### src/rtl/prog_loader_pkg.sv
// rtl/prog_loader_pkg.sv - shared state encoding and framing constants for the program loader
package prog_loader_pkg;

  // Loader states; encodings are fixed so debug taps read the same in every build
  typedef enum logic [2:0] {
    ST_LEN0  = 3'd0,
    ST_LEN1  = 3'd1,
    ST_DATA  = 3'd2,
    ST_CHECK = 3'd3,
    ST_DONE  = 3'd4,
    ST_ERROR = 3'd5
  } state_e;

  // Length header is two bytes, little-endian
  localparam int HDR_BYTES      = 2;
  // Image words are 32 bits, sent least-significant byte first
  localparam int BYTES_PER_WORD = 4;

endpackage

### src/rtl/prog_loader_if.sv
// rtl/prog_loader_if.sv - byte-stream input and memory write bus of the program loader
interface prog_loader_if #(
  parameter int ADDR_W = 10
);
  logic              in_valid;
  logic [7:0]        in_data;
  logic              in_ready;
  logic              mem_we;
  logic [ADDR_W-1:0] mem_addr;
  logic [31:0]       mem_wdata;

  // Environment side: byte source and memory sink
  modport master (
    output in_valid, in_data,
    input  in_ready, mem_we, mem_addr, mem_wdata
  );

  // Loader side
  modport slave (
    input  in_valid, in_data,
    output in_ready, mem_we, mem_addr, mem_wdata
  );
endinterface

### src/rtl/byte_packer.sv
// rtl/byte_packer.sv - assembles little-endian 32-bit words from accepted bytes
module byte_packer
  import prog_loader_pkg::*;
(
  input  logic        clk,
  input  logic        reset,
  input  logic        byte_valid_i,
  input  logic [7:0]  byte_data_i,
  output logic        word_valid_o,
  output logic [31:0] word_o
);

  localparam int CNT_W = $clog2(BYTES_PER_WORD);
  localparam int LOW_W = 8 * (BYTES_PER_WORD - 1);
  localparam logic [CNT_W-1:0] LAST_BYTE = CNT_W'(BYTES_PER_WORD - 1);

  logic [CNT_W-1:0] byte_cnt_q, byte_cnt_d;
  logic [LOW_W-1:0] low_q, low_d;

  // Place each accepted byte into its lane; the top lane is taken straight from the input
  always_comb begin
    byte_cnt_d = byte_cnt_q;
    low_d      = low_q;
    if (byte_valid_i) begin
      byte_cnt_d = byte_cnt_q + CNT_W'(1);
      for (int i = 0; i < BYTES_PER_WORD - 1; i++) begin
        if (byte_cnt_q == CNT_W'(i)) low_d[8*i +: 8] = byte_data_i;
      end
    end
  end

  // Byte counter and partial-word storage; reset drops any partial word
  always_ff @(posedge clk) begin
    if (reset) begin
      byte_cnt_q <= '0;
      low_q      <= '0;
    end else begin
      byte_cnt_q <= byte_cnt_d;
      low_q      <= low_d;
    end
  end

  assign word_valid_o = byte_valid_i && (byte_cnt_q == LAST_BYTE);
  assign word_o       = {byte_data_i, low_q};

endmodule

### src/rtl/prog_loader.sv
// rtl/prog_loader.sv - boot loader: byte stream to word memory, holds CPU in reset (option PROG_LOADER_CHECKSUM_EN)
module prog_loader
  import prog_loader_pkg::*;
#(
  parameter int MEM_WORDS = 1024,
  parameter int ADDR_W    = 10,
  parameter int LEN_W     = 16
) (
  input  logic         clk,
  input  logic         reset,
  prog_loader_if.slave bus,
  output logic         cpu_reset,
  output logic         done,
  output logic         err
);

  state_e            state_q, state_d;
  logic              in_ready;
  logic              xfer;
  logic              data_xfer;
  logic              word_valid;
  logic [31:0]       word;
  logic [LEN_W-1:0]  len_q;
  logic [LEN_W-1:0]  len_full;
  logic [ADDR_W:0]   word_cnt_q;
  logic              last_word;
  logic              mem_we_q;
  logic [ADDR_W-1:0] mem_addr_q;
  logic [31:0]       mem_wdata_q;
  logic              done_q;
  logic              err_q;
  logic              cpu_reset_q;
`ifdef PROG_LOADER_CHECKSUM_EN
  logic [7:0]        csum_q;
`endif

  assign xfer      = bus.in_valid && in_ready;
  assign data_xfer = xfer && (state_q == ST_DATA);
  // Full length as it will be once the high header byte is latched
  assign len_full  = {bus.in_data, len_q[7:0]};
  // word_cnt carries one extra bit so a full-depth image never wraps
  assign last_word = (LEN_W'(word_cnt_q) + LEN_W'(1)) == len_q;

  byte_packer u_packer (
    .clk          (clk),
    .reset        (reset),
    .byte_valid_i (data_xfer),
    .byte_data_i  (bus.in_data),
    .word_valid_o (word_valid),
    .word_o       (word)
  );

  // State register
  always_ff @(posedge clk) begin
    if (reset) state_q <= ST_LEN0;
    else       state_q <= state_d;
  end

  // Next-state: header parse, length check, word counting, optional checksum
  always_comb begin
    state_d = state_q;
    case (state_q)
      ST_LEN0: if (xfer) state_d = ST_LEN1;
      ST_LEN1: begin
        if (xfer) begin
          if (len_full == '0) begin
`ifdef PROG_LOADER_CHECKSUM_EN
            state_d = ST_CHECK;
`else
            state_d = ST_DONE;
`endif
          end else if (len_full > LEN_W'(MEM_WORDS)) begin
            state_d = ST_ERROR;
          end else begin
            state_d = ST_DATA;
          end
        end
      end
      ST_DATA: begin
        if (word_valid && last_word) begin
`ifdef PROG_LOADER_CHECKSUM_EN
          state_d = ST_CHECK;
`else
          state_d = ST_DONE;
`endif
        end
      end
      ST_CHECK: begin
`ifdef PROG_LOADER_CHECKSUM_EN
        if (xfer) state_d = (bus.in_data == csum_q) ? ST_DONE : ST_ERROR;
`else
        state_d = ST_ERROR;
`endif
      end
      ST_DONE:  state_d = ST_DONE;
      ST_ERROR: state_d = ST_ERROR;
      default:  state_d = ST_ERROR;
    endcase
  end

  // Outputs decoded from state: ready only while bytes are still expected
  always_comb begin
    in_ready = 1'b0;
    case (state_q)
      ST_LEN0, ST_LEN1, ST_DATA: in_ready = 1'b1;
`ifdef PROG_LOADER_CHECKSUM_EN
      ST_CHECK:                  in_ready = 1'b1;
`endif
      default:                   in_ready = 1'b0;
    endcase
    if (reset) in_ready = 1'b0;
  end

  // Length header capture
  always_ff @(posedge clk) begin
    if (reset) begin
      len_q <= '0;
    end else if (xfer && state_q == ST_LEN0) begin
      len_q[7:0] <= bus.in_data;
    end else if (xfer && state_q == ST_LEN1) begin
      len_q <= len_full;
    end
  end

  // Memory write port: one registered strobe per completed word, addresses from 0
  always_ff @(posedge clk) begin
    if (reset) begin
      word_cnt_q  <= '0;
      mem_we_q    <= 1'b0;
      mem_addr_q  <= '0;
      mem_wdata_q <= '0;
    end else begin
      mem_we_q <= word_valid;
      if (word_valid) begin
        mem_addr_q  <= word_cnt_q[ADDR_W-1:0];
        mem_wdata_q <= word;
        word_cnt_q  <= word_cnt_q + 1'b1;
      end
    end
  end

  // Sticky status, registered one cycle behind the terminal state
  always_ff @(posedge clk) begin
    if (reset) begin
      done_q      <= 1'b0;
      err_q       <= 1'b0;
      cpu_reset_q <= 1'b1;
    end else begin
      done_q      <= (state_q == ST_DONE);
      err_q       <= (state_q == ST_ERROR);
      cpu_reset_q <= (state_q != ST_DONE);
    end
  end

`ifdef PROG_LOADER_CHECKSUM_EN
  // Running XOR over data bytes only; the header is excluded
  always_ff @(posedge clk) begin
    if (reset)          csum_q <= 8'h00;
    else if (data_xfer) csum_q <= csum_q ^ bus.in_data;
  end
`endif

  assign bus.in_ready  = in_ready;
  assign bus.mem_we    = mem_we_q;
  assign bus.mem_addr  = mem_addr_q;
  assign bus.mem_wdata = mem_wdata_q;
  assign cpu_reset     = cpu_reset_q;
  assign done          = done_q;
  assign err           = err_q;

endmodule

### src/flat_wrapper.sv
// flat-port wrapper written by rule: the top's interface ports become plain ports
module prog_loader_flat import prog_loader_pkg::*;
#(
  parameter int MEM_WORDS = 1024,
  parameter int ADDR_W    = 10,
  parameter int LEN_W     = 16
)
  (clk, reset, cpu_reset, done, err, bus_in_valid, bus_in_data, bus_in_ready, bus_mem_we, bus_mem_addr, bus_mem_wdata);
  prog_loader_if #(.ADDR_W(ADDR_W)) bus_i ();
  input  logic clk;
  input  logic reset;
  output logic cpu_reset;
  output logic done;
  output logic err;
  input wire logic [$bits(bus_i.in_valid)-1:0] bus_in_valid;
  input wire logic [$bits(bus_i.in_data)-1:0] bus_in_data;
  output wire logic [$bits(bus_i.in_ready)-1:0] bus_in_ready;
  output wire logic [$bits(bus_i.mem_we)-1:0] bus_mem_we;
  output wire logic [$bits(bus_i.mem_addr)-1:0] bus_mem_addr;
  output wire logic [$bits(bus_i.mem_wdata)-1:0] bus_mem_wdata;
  assign bus_i.in_valid = bus_in_valid;
  assign bus_i.in_data = bus_in_data;
  assign bus_in_ready = bus_i.in_ready;
  assign bus_mem_we = bus_i.mem_we;
  assign bus_mem_addr = bus_i.mem_addr;
  assign bus_mem_wdata = bus_i.mem_wdata;
  prog_loader #(.MEM_WORDS(MEM_WORDS), .ADDR_W(ADDR_W), .LEN_W(LEN_W)) u_core (.clk(clk), .reset(reset), .bus(bus_i), .cpu_reset(cpu_reset), .done(done), .err(err));
endmodule
### config.mk
export PLATFORM = asap7
export DESIGN_NAME = prog_loader_flat
export DESIGN_NICKNAME = d
export VERILOG_FILES = /design/src/rtl/prog_loader_pkg.sv /design/src/rtl/prog_loader_if.sv /design/src/rtl/byte_packer.sv /design/src/rtl/prog_loader.sv /design/src/flat_wrapper.sv
export SDC_FILE = /design/constraint.sdc
export NUM_CORES = 1
export LEC_CHECK = 0
export BUFFER_PORTS_ARGS = -buffer_cell BUFx2_ASAP7_75t_R
export CORE_MARGIN = 2.5
export CORE_UTILIZATION = 40
export CORNER = TC
export CTS_CLUSTER_DIAMETER = 8
export DETAILED_ROUTE_END_ITERATION = 10
export GPL_TIMING_DRIVEN = 0
export MAX_ROUTING_LAYER = M5
export SLEW_MARGIN = 10
export SYNTH_ARGS = -nofsm -noshare
export SYNTH_HDL_FRONTEND = slang
export SYNTH_HIERARCHICAL = 1
export SYNTH_MINIMUM_KEEP_SIZE = 0
export SYNTH_SLANG_ARGS = --single-unit
### constraint.sdc
# times in ps, capacitances in fF
create_clock -name clk -period 1340 [get_ports clk]
set_input_delay 268 -clock clk [delete_from_list [all_inputs] [get_ports clk]]
set_output_delay 268 -clock clk [all_outputs]
set_load 2 [all_outputs]
==> qor.csv <==
stage,metric,value,unit
status,outcome,completed,
global_route,grt_overflow,0,
worst_setup_path,path_class,input port to primary output,
worst_setup_path,cp-end-kind,primary output,
clocking,numCtsBuffers,9,
worst_setup_path,cp.required,1072,ps
power_and_ir_drop,p_seq_frac,0.559,
route,drc,0,
clocking,cts.reportedPaths.clkPinSlew,33,ps
clocking,cts_tree,built,
timing,rsz0062_at_grt,no,
logic_synthesis,synthTopCellsByArea,"DFFHQNx1 (43%), OA211x2 (13%), NAND2x1 (9.4%)",
timing,max_freq,1.406,GHz
clocking,clockRootBuffer,BUFx4,
floorplan,ioPinCount,58,
logic_synthesis,synth_top_cell_by_area,DFFHQNx1,
floorplan,die_y,18.18,um
logic_synthesis,synth_top_flop_cell,DFFHQNx1,
placement,port_buffers,56,
placement,routabilityCongestion,0.5794,
power_and_ir_drop,ir_drop,651.0,uV
floorplan,start_util,0.4086,
logic_synthesis,yosys_register_bits,102,
cells_and_area,layout.nets,615,
logic_synthesis,synthCells,537,
timing,slew_viol_final,0,
route,drt_iter0_drc,135,
power_and_ir_drop,powerDensity,2151,nW/um^2
clocking,cts_setup_buffers,0,
worst_setup_path,reg2reg_depth,10,
timing,final_hold_viol_count,0,
power_and_ir_drop,p_comb_frac,0.103,
global_route,first_global_vias,4237,
route,drt_wl_total,1408,um
power_and_ir_drop,leakagePower,78.75,nW
cells_and_area,layout-drive-gt1-share,0.4039,
floorplan,die_area,330.5,um^2
route,num_vias,4563,
timing,skew,5.482,ps
clocking,cts.sinks,102,
power_and_ir_drop,p_sw_frac,0.2689,
timing,timing.final.crit_share,0.5308,
floorplan,coreArea,170.1,um^2
floorplan,die_w,18.18,um
logic_synthesis,ys_seq_area_frac,0.4280,
timing,max-slew-margin-rel,0.7614,
power_and_ir_drop,p_int,0.0001241,W
worst_setup_path,path_max_fanout,10,
route,routed_via_density,6.472,
route,dr.pass1.iters,4,
route,antenna_left,0,
logic_synthesis,yosys_warnings,34,
power_and_ir_drop,clkPwrFrac,0.339,
timing,layout_min_cycle_time,711.3,ps
timing,finalSetupViolCount,0,
logic_synthesis,yosysMostFrequentCell,DFFHQNx1,
logic_synthesis,syn_area,69.49,um^2
worst_hold_path,hp-class,flop to flop,
clocking,clk_latency,68,ps
clocking,cts_hold_buffers,0,
global_route,grt_max_degree,20,
worst_setup_path,crit_path_start,reset,
placement,place_hpwl,1056,um
global_route,grt_usage,0.06756,
clocking,ctsResizeCount,0,
power_and_ir_drop,switching_power,0.00004568,W
worst_setup_path,timing.rr.end,u_core/state_q[2]$_SDFFE_PP0P_,
global_route,grt_pass1_wl,2180,um
cells_and_area,postLayoutCoreUtil,0.4644,
logic_synthesis,avgSynthCellArea,0.1294,um^2
worst_setup_path,cp-start-kind,input port,
run,maxCapViolCount,0,
route,avgRoutedWirePerCell,1.997,um
clocking,cts_max_level,3,
clocking,clk_path_buf_depth,2,
logic_synthesis,yosysTopAreaCellShare,0.4280,
worst_setup_path,crit_arrival,443,ps
logic_synthesis,synthesis.nets,548,
logic_synthesis,synthTopCellsByCount,"DFFHQNx1 (102), INVx1 (93), OA211x2 (80)",
floorplan,rows,48,
worst_setup_path,endpoint,bus_in_ready,
worst_setup_path,r2r_setup_slack,867,ps
logic_synthesis,async_flop_share,0,
cells_and_area,area_growth,13.66,%
logic_synthesis,synth_cell_types,38,
worst_setup_path,r2r-start,u_core/state_q[1]$_SDFFE_PP0P_,
cells_and_area,diodes,0,
timing,worst_pin_slew,76.36,ps
timing,fin_setup_tns,0,ps
worst min path at each step:
| stage | from | endpoint | cells after the start |
|---|---|---|---|
| after floorplan | u_core/bus.mem_addr[0]$_SDFFE_PP0P_ | u_core/bus.mem_addr[0]$_SDFFE_PP0P_ | 2 |
| after global placement | u_core/bus.mem_addr[0]$_SDFFE_PP0P_ | u_core/bus.mem_addr[0]$_SDFFE_PP0P_ | 2 |
| after detailed placement | u_core/bus.mem_addr[0]$_SDFFE_PP0P_ | u_core/bus.mem_addr[0]$_SDFFE_PP0P_ | 2 |
| after CTS | u_core/bus.mem_addr[0]$_SDFFE_PP0P_ | u_core/bus.mem_addr[0]$_SDFFE_PP0P_ | 2 |
| after global routing | u_core/bus.mem_addr[0]$_SDFFE_PP0P_ | u_core/bus.mem_addr[0]$_SDFFE_PP0P_ | 2 |
| final | u_core/bus.mem_addr[0]$_SDFFE_PP0P_ | u_core/bus.mem_addr[0]$_SDFFE_PP0P_ | 2 |
critical path: stages:
cell and delay (ps):
BUFx2 25, INVx1 39, BUFx2 43, OA211x2 42, BUFx2 23
power by group through the flow:
stage           Clock, W  Sequential (W)  Combinational [W]
2_1_floorplan          0       0.0000986          0.0000141
3_3_place_gp           0       0.0000989          0.0000172
3_5_place_dp           0       0.0000989          0.0000173
4_1_cts        0.0000584       0.0000949          0.0000174
5_1_grt        0.0000610       0.0000949          0.0000183
6_report       0.0000576       0.0000949          0.0000174
layout make-up:
cell class / instances / area, um^2
Fill cell: 901 / 91.08
Multi-Input combinational cell: 295 / 31.36
Sequential cell: 102 / 29.74
Inverter: 95 / 4.243
Buffer: 45 / 4.141
Timing Repair Buffer: 56 / 4.082
Tap cell: 96 / 2.799
Clock buffer: 10 / 1.356
Clock inverter: 6 / 1.254
cell families after synthesis:
group / after synthesis / share of synthesized area
flops: 102 / 0.4280
compound gates: 122 / 0.2029
buf+inv: 140 / 0.1206
simple gates: 160 / 0.2182
xor+xnor: 13 / 0.03021
layout by cell type, fill, tap and decap left out, types with 7 or more instances in the layout:
master	n
AND3x1	16
BUFx6f	8
DFFHQNx1	102
OR3x1	10
OA211x2	80
XNOR2x2	9
NOR2x1	18
OA21x2	7
AO21x2	8
BUFx4	9
AO21x1	13
INVx1	93
BUFx2	90
AND5x1	11
NAND2x1	75
stage by stage:
step | hold WS, ps | worst slack [ps] | instance area, um^2 | total power [W] | instances
floorplan | 66.48 | 654.8 | 69.49 | 0.0001127 | 537
global placement | 68.93 | 588.2 | 76.37 | 0.0001161 | 689
detailed placement | 68.59 | 587.5 | 76.37 | 0.0001162 | 689
CTS | 68.13 | 626.3 | 78.98 | 0.0001706 | 705
global route | 71.06 | 618.7 | 78.98 | 0.0001743 | 705
finish | 67.93 | 628.7 | 78.98 | 0.0001699 | 705
sequential cells by signal, summed over array words and instances, names as in the netlist:
register and count:
u_core/bus.mem_we 1, u_core/done 1, u_core/bus.mem_wdata 32, u_core/state_q 3, u_core/word_cnt_q 11, u_core/bus.mem_addr 10, u_core/err 1, u_core/u_packer/byte_cnt_q 2
u_core/u_packer/low_q 24, u_core/len_q 16, u_core/cpu_reset 1
per-layer routing:
metal	wire length, um	GRT usage	vias up
M7	0	-	-
M6	0	-	0
M5	46	0.01609	0
M4	106	0.01757	45
M3	647	0.09818	180
M2	607	0.1210	2430
M1	-	-	1908
(Power assumes the default switching activity.)
